`src/rtl/hazard_flush_ctrl_pkg.sv`:
```
// Shared types and constants for the ID/EX hazard and flush controller.
package hazard_flush_ctrl_pkg;

    // Width of an architectural register index.
    localparam int REG_IDX_W = 4;

    // Wait-state machine encoding.
    typedef enum logic [1:0] {
        ST_RUN      = 2'd0,
        ST_MEM_WAIT = 2'd1,
        ST_ERROR    = 2'd2
    } state_t;

    // A source operand collides with a destination only when the operand is actually read.
    function automatic logic src_match(
        input logic                 used,
        input logic [REG_IDX_W-1:0] src,
        input logic [REG_IDX_W-1:0] dest
    );
        return used & (src == dest);
    endfunction

endpackage

```
`src/rtl/hazard_flush_ctrl_sat_counter.sv`:
```
// Saturating up-counter with synchronous clear; clear wins over increment.
module sat_counter #(
    parameter int W = 16
) (
    input  logic         i_clk,
    input  logic         i_rst,
    input  logic         i_inc,
    input  logic         i_clr,
    output logic [W-1:0] o_count
);

    logic [W-1:0] r_count;

    // Count events, stick at all-ones, clear on request.
    always_ff @(posedge i_clk or negedge i_rst) begin
        if (!i_rst) begin
            r_count <= '0;
        end else if (i_clr) begin
            r_count <= '0;
        end else if (i_inc && (r_count != {W{1'b1}})) begin
            r_count <= r_count + {{(W-1){1'b0}}, 1'b1};
        end else begin
            r_count <= r_count;
        end
    end

    assign o_count = r_count;

endmodule

```
`src/rtl/hazard_flush_ctrl.sv`:
```
// Clear/hold control for the IF/ID and ID/EX stage registers, with a
// data-memory wait-state machine, a sticky timeout and stall/flush counters.
module hazard_flush_ctrl
    import hazard_flush_ctrl_pkg::*;
#(
    parameter bit FORWARD_EN = 1'b1,
    parameter int CNT_W      = 16,
    parameter int TIMEOUT    = 255
) (
    input  logic                 i_clk,
    input  logic                 i_rst,
    input  logic [REG_IDX_W-1:0] i_id_src1,
    input  logic [REG_IDX_W-1:0] i_id_src2,
    input  logic                 i_id_two_src,
    input  logic                 i_id_src1_used,
    input  logic [REG_IDX_W-1:0] i_exe_dest,
    input  logic                 i_exe_wb_en,
    input  logic                 i_exe_mem_r_en,
    input  logic                 i_exe_branch,
    input  logic [REG_IDX_W-1:0] i_mem_dest,
    input  logic                 i_mem_wb_en,
    input  logic                 i_mem_req,
    input  logic                 i_mem_ready,
    input  logic                 i_cnt_clr,
    output logic                 o_freeze_if_id,
    output logic                 o_flush_if_id,
    output logic                 o_flush_id_ex,
    output logic                 o_freeze_all,
    output logic                 o_mem_timeout,
    output logic [CNT_W-1:0]     o_stall_cycles,
    output logic [CNT_W-1:0]     o_flush_events
);

    // Value of the wait counter on the cycle whose edge makes it reach TIMEOUT.
    localparam logic [7:0] TIMEOUT_LAST = 8'(TIMEOUT - 1);

    state_t     r_state;
    logic [7:0] r_wait_cnt;
    logic       r_mem_timeout;

    logic w_exe_match;
    logic w_mem_match;
    logic w_hazard;
    logic w_mem_stall;
    logic w_freeze_if_id;
    logic w_flush_if_id;
    logic w_flush_id_ex;
    logic w_freeze_all;

    assign w_exe_match = src_match(i_id_src1_used, i_id_src1, i_exe_dest)
                       | src_match(i_id_two_src,   i_id_src2, i_exe_dest);
    assign w_mem_match = src_match(i_id_src1_used, i_id_src1, i_mem_dest)
                       | src_match(i_id_two_src,   i_id_src2, i_mem_dest);
    assign w_mem_stall = i_mem_req & ~i_mem_ready;

    // Wait-state machine: track outstanding memory accesses and latch a timeout.
    always_ff @(posedge i_clk or negedge i_rst) begin
        if (!i_rst) begin
            r_state       <= ST_RUN;
            r_wait_cnt    <= 8'd0;
            r_mem_timeout <= 1'b0;
        end else begin
            case (r_state)
                ST_RUN: begin
                    r_wait_cnt    <= 8'd0;
                    r_mem_timeout <= r_mem_timeout;
                    if (w_mem_stall) begin
                        r_state <= ST_MEM_WAIT;
                    end else begin
                        r_state <= ST_RUN;
                    end
                end
                ST_MEM_WAIT: begin
                    if (i_mem_ready) begin
                        r_state       <= ST_RUN;
                        r_wait_cnt    <= 8'd0;
                        r_mem_timeout <= r_mem_timeout;
                    end else if (r_wait_cnt == TIMEOUT_LAST) begin
                        r_state       <= ST_ERROR;
                        r_wait_cnt    <= r_wait_cnt + 8'd1;
                        r_mem_timeout <= 1'b1;
                    end else begin
                        r_state       <= ST_MEM_WAIT;
                        r_wait_cnt    <= r_wait_cnt + 8'd1;
                        r_mem_timeout <= r_mem_timeout;
                    end
                end
                ST_ERROR: begin
                    r_state       <= ST_ERROR;
                    r_wait_cnt    <= r_wait_cnt;
                    r_mem_timeout <= 1'b1;
                end
                default: begin
                    // An unencodable state is treated as a fault and parked in ERROR.
                    r_state       <= ST_ERROR;
                    r_wait_cnt    <= r_wait_cnt;
                    r_mem_timeout <= 1'b1;
                end
            endcase
        end
    end

    // Read-after-write detection; without forwarding every in-flight producer stalls.
    always_comb begin
        w_hazard = 1'b0;
        if (FORWARD_EN) begin
            w_hazard = i_exe_wb_en & i_exe_mem_r_en & w_exe_match;
        end else begin
            w_hazard = (i_exe_wb_en & w_exe_match) | (i_mem_wb_en & w_mem_match);
        end
    end

    // Prioritised control: memory freeze, then branch squash, then hazard bubble.
    always_comb begin
        w_freeze_if_id = 1'b0;
        w_flush_if_id  = 1'b0;
        w_flush_id_ex  = 1'b0;
        w_freeze_all   = 1'b0;
        if (!i_rst) begin
            w_freeze_all = 1'b0;
        end else if ((r_state == ST_ERROR) || w_mem_stall) begin
            // Everything holds, including a branch waiting in ID/EX.
            w_freeze_all = 1'b1;
        end else if (i_exe_branch) begin
            // The hazarding instruction in ID is squashed, so no stall is needed.
            w_flush_if_id = 1'b1;
            w_flush_id_ex = 1'b1;
        end else if (w_hazard) begin
            w_freeze_if_id = 1'b1;
            w_flush_id_ex  = 1'b1;
        end else begin
            w_freeze_all = 1'b0;
        end
    end

    sat_counter #(.W(CNT_W)) u_stall_cnt (
        .i_clk   (i_clk),
        .i_rst   (i_rst),
        .i_inc   (w_freeze_if_id | w_freeze_all),
        .i_clr   (i_cnt_clr),
        .o_count (o_stall_cycles)
    );

    sat_counter #(.W(CNT_W)) u_flush_cnt (
        .i_clk   (i_clk),
        .i_rst   (i_rst),
        .i_inc   (w_flush_if_id),
        .i_clr   (i_cnt_clr),
        .o_count (o_flush_events)
    );

    assign o_freeze_if_id = w_freeze_if_id;
    assign o_flush_if_id  = w_flush_if_id;
    assign o_flush_id_ex  = w_flush_id_ex;
    assign o_freeze_all   = w_freeze_all;
    assign o_mem_timeout  = r_mem_timeout;

endmodule

```
`config.mk`:
```
export PLATFORM = asap7
export DESIGN_NAME = hazard_flush_ctrl
export DESIGN_NICKNAME = d
export VERILOG_FILES = /design/src/rtl/hazard_flush_ctrl_pkg.sv /design/src/rtl/hazard_flush_ctrl_sat_counter.sv /design/src/rtl/hazard_flush_ctrl.sv
export SDC_FILE = /design/constraint.sdc
export NUM_CORES = 1
export LEC_CHECK = 0
export ABC_AREA = 0
export BUFFER_PORTS_ARGS = -buffer_cell BUFx3_ASAP7_75t_R
export CORE_MARGIN = 2
export CORE_UTILIZATION = 40
export CORNER = BC
export CTS_CLUSTER_DIAMETER = 15
export CTS_CLUSTER_SIZE = 30
export DETAILED_ROUTE_END_ITERATION = 7
export PLACE_DENSITY = 0.64
export REMOVE_ABC_BUFFERS = 1
export SETUP_SLACK_MARGIN = 20.0
export SLEW_MARGIN = 20
export SYNTH_ARGS = -nofsm -noshare
export SYNTH_HDL_FRONTEND = slang
export SYNTH_SLANG_ARGS = --single-unit
```
`constraint.sdc`:
```
# times in ps, capacitances in fF
create_clock -name i_clk -period 310 [get_ports i_clk]
set_clock_uncertainty 5 [all_clocks]
set_input_delay 46.5 -clock i_clk [delete_from_list [all_inputs] [get_ports i_clk]]
set_output_delay 46.5 -clock i_clk [all_outputs]
set_load 1 [all_outputs]
```
==> impl_results.md, run 1 <==
* Status: complete, no violations
* Dpl cell area at 45.30 um2
* Largest net degree at the start of global routing at 29
* Clk pwr share at 44.9%
* Die H at 13.60 um
* Core Region at 87.25 um2
* RSZ-0062 raised after global routing: false
* Initial core utilization at 42.23%
* Tcrit/Tclk final at 90.23%
* P_int at 0.0001976 W
* Post-CTS Hold Fix Bufs at 1
* Final setup vio count at 0
* Psw at 0.00009375 W
* Sequential Power Share at 41.1%
* Post-Synthesis Cell Area at 36.84 um2
* Max Root-Sink Buffers at 2
* Crit-path slowest cell: DFFASRHQNx1
* CTS clk-pin slew, worst paths at 29 ps
* Fillers at 509
* Comb pwr share at 14.0%
* Register area share after synthesis at 44.24%
* Placed insts at 435
* Hold Crit Class: primary input to register
* CTS tree: built
* Power Density at 6304 nW/um2
* Antenna Nets Post-Route at 0
* Sw frac at 32.17%
* Slowest Stage Delay on Critical Path at 57 ps
* Fmax at 3575 MHz
* Site Rows at 34
* Skew-Pair Late Insertion Delay at 42 ps
* Via count at 2686
* CP delay by family, top: simple AND/OR/NAND/NOR gates
* Total CTS buffers at 5
* Cells after Synth at 271
* DRC Markers at 0
* Synthesized flop and latch total at 43
* Total track usage at 4.982%
* Total gr overflow at 0
* Worst Path Required at 333 ps
* Crit-path cells: OR5x1 > OR5x1 > OR2x4 > AO31x2 > NAND2x1 > AND3x2
* Initial DRC Count at 97
* Ports at 64
* Area occupied by multi-input gates at 17.64 um2
* VDD IR max at 2.225 mV
* Port bufs at 58
* N_diodes at 0
* First-pass GRT wire length at 1.208 mm
* Slew at the pin with the worst max-slew slack at 92.64 ps
* Vias/cell at 6.050
* Most Frequent Cell on Critical Path: OR5x1
* Final GP Congestion at 0.5654
* Clock Sinks at 43
* CP bufs+invs at 0
* Hold Path Origin: i_cnt_clr
* Number of max-cap violations at 0
* Peak fanout along the critical path at 27
* Die width at 13.60 um
* Critical path startpoint category: register
* CTS root buffer: BUFx2
* Post_cts resized at 0
* Mean routed wirelength per cell at 1.673 um
* Crit. Startpoint: u_stall_cnt.o_count[0]
* Crit path time final at 279.7 ps
* RR Startpoint: u_stall_cnt.o_count[0]
* Post-route cell area at 46.22 um2
* DP HPWL at 580.2 um
* Area growth, synth to finish at 25.44%
* Vias in the first global route at 2546
* P_leak at 24.69 nW
* Max-slew violations at 0
* Final wirelength at 743 um
* Worst setup EP type: register
* Die Area at 184.9 um2
* Hold Vio Cnt, Final at 0
* # H-tree levels at 2
* Finished Layout Cells at 444
* Critical path class: register to register
* Final #Nets at 402
* Fin Setup TNS at 0 ps
* DRT Pass-1 Iters at 4
* Critical path arrival at 303 ps
* Place WS at 32.45 ps
* Final setup margin at 30.29 ps
* Worst rel slew slack at 71.05%
* Syn_area_per_cell at 0.1360 um2
* Synth warn at 1
* Share of layout cells above drive strength 1 at 33.51%
* Register area at 16.30 um2
* Synth unique cells at 33
* Postcts setup bufs at 0
[flip-flops by register name (all words and copies together), names as in the netlist]
name	count
u_stall_cnt.o_count	16
o_mem_timeout	1
u_flush_cnt.o_count	16
r_wait_cnt	8
r_state	2
[cells in the final DEF, fill, tap and decap left out, drive strengths merged]
cell type / n
NOR3: 1
AND3: 27
OAI21: 10
OAI22: 2
AND5: 2
OR5: 7
OR2: 10
OR4: 10
INV: 47
DFFASRHQN: 43
AOI22: 1
AND4: 3
AOI21: 4
AO21: 19
AO22: 1
OR3: 9
OA211: 4
OA21: 8
NAND2: 22
BUF: 70
NOR2: 12
TIEHI: 43
XNOR2: 11
AO31: 1
AND2: 9
[final cells by class]
type,count,area share (%)
timing repair buffer,63,11.89
multi-input combinational,173,38.17
inverter,46,4.479
tie,43,4.069
tap,68,4.290
sequential,43,35.27
clock buffer,7,1.672
clock inverter,1,0.1577
[worst paths after layout]
path                                      endpoint  cells past startpoint  slack (ps)
max                        u_stall_cnt.o_count[10]                      6          30
min                        u_stall_cnt.o_count[15]                      2           7
max reg2reg                u_stall_cnt.o_count[10]                      6          30
min reg2reg                u_flush_cnt.o_count[15]                      1          37
max in group asynchronous   u_stall_cnt.o_count[0]                      3         230
min in group asynchronous   u_flush_cnt.o_count[6]                      2          12
[synthesized netlist by cell type]
cell / instances / area (um2)
NOR3x1: 1 / 0.1604
AND3x1: 20 / 1.750
BUFx6f: 2 / 0.2916
XNOR2x2: 11 / 1.764
OA21x2: 8 / 0.8165
OAI21x1: 10 / 1.166
OR2x4: 1 / 0.1166
BUFx4f: 1 / 0.1166
AND4x2: 1 / 0.1166
OR4x2: 1 / 0.1166
INVx3: 2 / 0.1458
OR4x1: 9 / 0.9185
AO21x1: 19 / 1.662
AND5x1: 2 / 0.2333
OA211x2: 4 / 0.4666
OR2x2: 9 / 0.7873
BUFx2: 4 / 0.2916
AO22x2: 1 / 0.1458
AND4x1: 2 / 0.2041
NOR2x1: 12 / 1.050
AO31x2: 1 / 0.2333
OR5x1: 7 / 0.8165
DFFASRHQNx1: 43 / 16.30
INVx1: 44 / 1.925
OR3x1: 9 / 0.7873
NAND2x1: 22 / 1.925
AOI22x1: 1 / 0.1458
BUFx3: 1 / 0.08748
AND2x2: 9 / 0.7873
TIEHIx1: 1 / 0.04374
AOI21x1: 4 / 0.4666
OAI22x1: 2 / 0.2916
AND3x2: 7 / 0.7144
[power by group through the flow]
stage	registers, W	logic (W)	clock network [W]
floorplan	0.000124	0.0000220	0
global placement	0.000124	0.0000405	0
detailed placement	0.000124	0.0000408	0
CTS	0.000120	0.0000411	0.000132
global route	0.000120	0.0000431	0.000138
finish	0.000120	0.0000409	0.000131
[logic make-up after synthesis]
group                     Yosys count  synth area share, %
and+or+nand+nor                   112                28.45
buffers and inverters              54                7.756
AOI/OAI and AO/OA                  50                14.64
DFF                                43                44.24
xor gates and xnor gates           11                4.788
other                               1               0.1187
[per-layer routing]
| layer | vias up | wire, um | share of wire [%] | track usage (%) |
|---|---|---|---|---|
| M1 | 1071 | - | - | - |
| M2 | 1467 | 292 | 39 | 10.47 |
| M3 | 114 | 354 | 48 | 9.843 |
| M4 | 34 | 73 | 9.8 | 2.804 |
| M5 | 0 | 22 | 3.0 | 1.224 |
| M6 | 0 | 0 | 0 | 0 |
| M7 | - | 0 | 0 | 0 |
[metrics by stage]
stage          hold WS (ps)  util [%]   power, W
2_1_floorplan         24.60         -  0.0001456
3_3_place_gp          36.19     51.92  0.0001643
3_5_place_dp          36.10     51.92  0.0001645
4_1_cts               5.155     52.97  0.0002931
5_1_grt               4.073     52.97  0.0003012
6_report              6.696     52.97  0.0002914
Power figures use the tool's default switching activity.
==> inputs of run 2 (changes only) <==
--- a/config.mk
+++ b/config.mk
@@ -8,12 +8,13 @@
 export ABC_AREA = 0
 export BUFFER_PORTS_ARGS = -buffer_cell BUFx3_ASAP7_75t_R
 export CORE_MARGIN = 2
-export CORE_UTILIZATION = 40
+export CORE_UTILIZATION = 43
 export CORNER = BC
+export CTS_BUF_LIST = BUFx8_ASAP7_75t_R
 export CTS_CLUSTER_DIAMETER = 15
 export CTS_CLUSTER_SIZE = 30
 export DETAILED_ROUTE_END_ITERATION = 7
-export PLACE_DENSITY = 0.64
+export PLACE_DENSITY = 0.68
 export REMOVE_ABC_BUFFERS = 1
 export SETUP_SLACK_MARGIN = 20.0
 export SLEW_MARGIN = 20
==> run 2 against run 1 <==
Against the previous run:
- die area down 5.0%
- combinational power up 3%
- clock-buffer cell count down 2
- critical path type unchanged
- design area up 1.0%
- critical endpoint is now u_stall_cnt.o_count[13]
- maximum frequency up 2.1%
==> impl_results.md, run 2 (same netlist as run 1, synthesis figures left out) <==
* Status: complete, no violations (unchanged)
* Vias in the first global route at 2532 (was 2546)
* Antenna Nets Post-Route at 0 (unchanged)
* CTS root buffer: BUFx8 (was BUFx2)
* Dpl cell area at 45.33 um2 (was 45.30 um2)
* DP HPWL at 591.2 um (was 580.2 um)
* M3 routed WL at 389 um (was 354 um)
* Comb pwr share at 13.4% (was 14.0%)
* Final GP Congestion at 0.5534 (was 0.5654)
* Postcts setup bufs at 0 (unchanged)
* Critical path class: register to register (unchanged)
* Crit. Startpoint: u_stall_cnt.o_count[0] (unchanged)
* Total gr overflow at 0 (unchanged)
* Die Area at 175.7 um2 (was 184.9 um2)
* Number of max-cap violations at 0 (unchanged)
* Commonest non-fill, non-tap cell in the layout: BUFx3 (unchanged)
* Largest net degree at the start of global routing at 40 (was 29)
* CTS tree: built (unchanged)
* Slew at the pin with the worst max-slew slack at 88.88 ps (was 92.64 ps)
* Max Root-Sink Buffers at 2 (unchanged)
* Clock Sinks at 43 (unchanged)
* Sw frac at 30.88% (was 32.17%)
* Final #Nets at 404 (was 402)
* Worst Path Required at 328 ps (was 333 ps)
* Sequential Power Share at 38.7% (was 41.1%)
* Peak fanout along the critical path at 11 (was 27)
* Max-slew violations at 0 (unchanged)
* Final setup vio count at 0 (unchanged)
* First-pass GRT wire length at 1.239 mm (was 1.208 mm)
* Initial core utilization at 45.04% (was 42.23%)
* Die H at 13.26 um (was 13.60 um)
* Worst hold slack at 11.01 ps (was 6.696 ps)
* N_diodes at 0 (unchanged)
* Via count at 2722 (was 2686)
* DRC Markers at 0 (unchanged)
* Ports at 64 (unchanged)
* Die width at 13.26 um (was 13.60 um)
* Core Region at 81.79 um2 (was 87.25 um2)
* Worst rel slew slack at 72.22% (was 71.05%)
* Clk pwr share at 47.9% (was 44.9%)
* Hold Vio Cnt, Final at 0 (unchanged)
* Placed insts at 434 (was 435)
* Final wirelength at 771 um (was 743 um)
* Critical path arrival at 292 ps (was 303 ps)
* VDD IR max at 2.181 mV (was 2.225 mV)
* Site Rows at 33 (was 34)
* DRT Pass-1 Iters at 4 (unchanged)
* Fin Setup TNS at 0 ps (unchanged)
* Total track usage at 5.246% (was 4.982%)
* Worst setup EP type: register (unchanged)
* # H-tree levels at 2 (unchanged)
* Skew-Pair Late Insertion Delay at 37 ps (was 42 ps)
* Post-route cell area at 46.70 um2 (was 46.22 um2)
* P_int at 0.0002160 W (was 0.0001976 W)
* Initial DRC Count at 87 (was 97)
* Share of layout cells above drive strength 1 at 33.60% (was 33.51%)
* Area growth, synth to finish at 26.75% (was 25.44%)
* Crit path time final at 274.0 ps (was 279.7 ps)
* CTS clk-pin slew, worst paths at 13 ps (was 29 ps)
* M4 routed WL at 68 um (was 73 um)
* Hold Crit Class: primary input to asynchronous set/reset pin (was primary input to register)
* Psw at 0.00009648 W (was 0.00009375 W)
* Tcrit/Tclk final at 88.39% (was 90.23%)
* P_leak at 25.06 nW (was 24.69 nW)
* Finished Layout Cells at 444 (unchanged)
* Fmax at 3649 MHz (was 3575 MHz)
* Vias/cell at 6.131 (was 6.050)
* Total routed wire length on the M2 layer at 284 um (was 292 um)
* Most frequent cells in the layout: 63 x BUFx3, 45 x INVx1, 43 x DFFASRHQNx1, 43 x TIEHIx1, 22 x NAND2x1 (was 62 x BUFx3, 44 x INVx1, 43 x DFFASRHQNx1, 43 x TIEHIx1, 22 x NAND2x1)
* Mean routed wirelength per cell at 1.736 um (was 1.673 um)
* Port bufs at 58 (unchanged)
* RSZ-0062 raised after global routing: false (unchanged)
* RR Startpoint: u_stall_cnt.o_count[0] (unchanged)
* Power Density at 6691 nW/um2 (was 6304 nW/um2)
* Critical path startpoint category: register (unchanged)
* Total CTS buffers at 5 (unchanged)
run 2: power groups by stage:
stage               combinational, W  clock (W)  sequential (W)
floorplan                  0.0000220          0        0.000124
global placement           0.0000408          0        0.000124
detailed placement         0.0000410          0        0.000124
CTS                        0.0000414   0.000151        0.000121
global route               0.0000442   0.000158        0.000121
finish                     0.0000420   0.000150        0.000121
run 2: worst paths after layout:
kind | slack (ps) | to | cells after the start
hold reg to reg | 37 | u_flush_cnt.o_count[15] | 1
setup reg to reg | 36 | u_stall_cnt.o_count[13] | 7
max in group asynchronous | 228 | u_stall_cnt.o_count[14] | 3
min in group i_clk | 13 | u_stall_cnt.o_count[15] | 2
setup / recovery | 36 | u_stall_cnt.o_count[13] | 7
hold / removal | 11 | o_mem_timeout | 2
run 2: cell type report:
type	instances	area [um2]
inverters	46	2.070
repair buffers	64	5.584
tie cells	43	1.881
clock inverters	3	0.1895
clock buffers	5	0.8748
multi-input cells	174	17.88
flip-flops and latches	43	16.30
well taps	66	1.925
fillers	451	35.09
run 2: routing by layer:
| metal | vias to the layer above | track usage (%) | share of wire (%) |
|---|---|---|---|
| M1 | 1078 | - | - |
| M2 | 1465 | 11.03 | 37 |
| M3 | 143 | 10.57 | 50 |
| M4 | 36 | 2.272 | 8.8 |
| M5 | 0 | 1.710 | 3.6 |
| M6 | 0 | 0 | 0 |
| M7 | - | 0 | 0 |
run 2: critical path: stages, from the launching register on:
cell and delay (ps):
DFFASRHQNx1 53, OR5x1 42, OR5x1 44, OA211x2 29
AO31x2 31, BUFx3 26, AOI21x1 9, OA21x2 18
run 2: what timing repair did:
| item | CTS | global route |
|---|---|---|
| resized for setup | 0 | 0 |
| endpoints found under the hold margin | 4 | 0 |
| hold buffers | 1 | 0 |
| endpoints found under the setup margin | 0 | 1 |
run 2: through the flow:
step	total power [W]	utilization, %	worst slack (ps)
finish	0.0003125	57.09	35.99
global placement	0.0001646	55.42	31.94
CTS	0.0003133	56.81	27.89
floorplan	0.0001456	-	50.32
detailed placement	0.0001648	55.42	30.31
global route	0.0003227	57.09	27.82
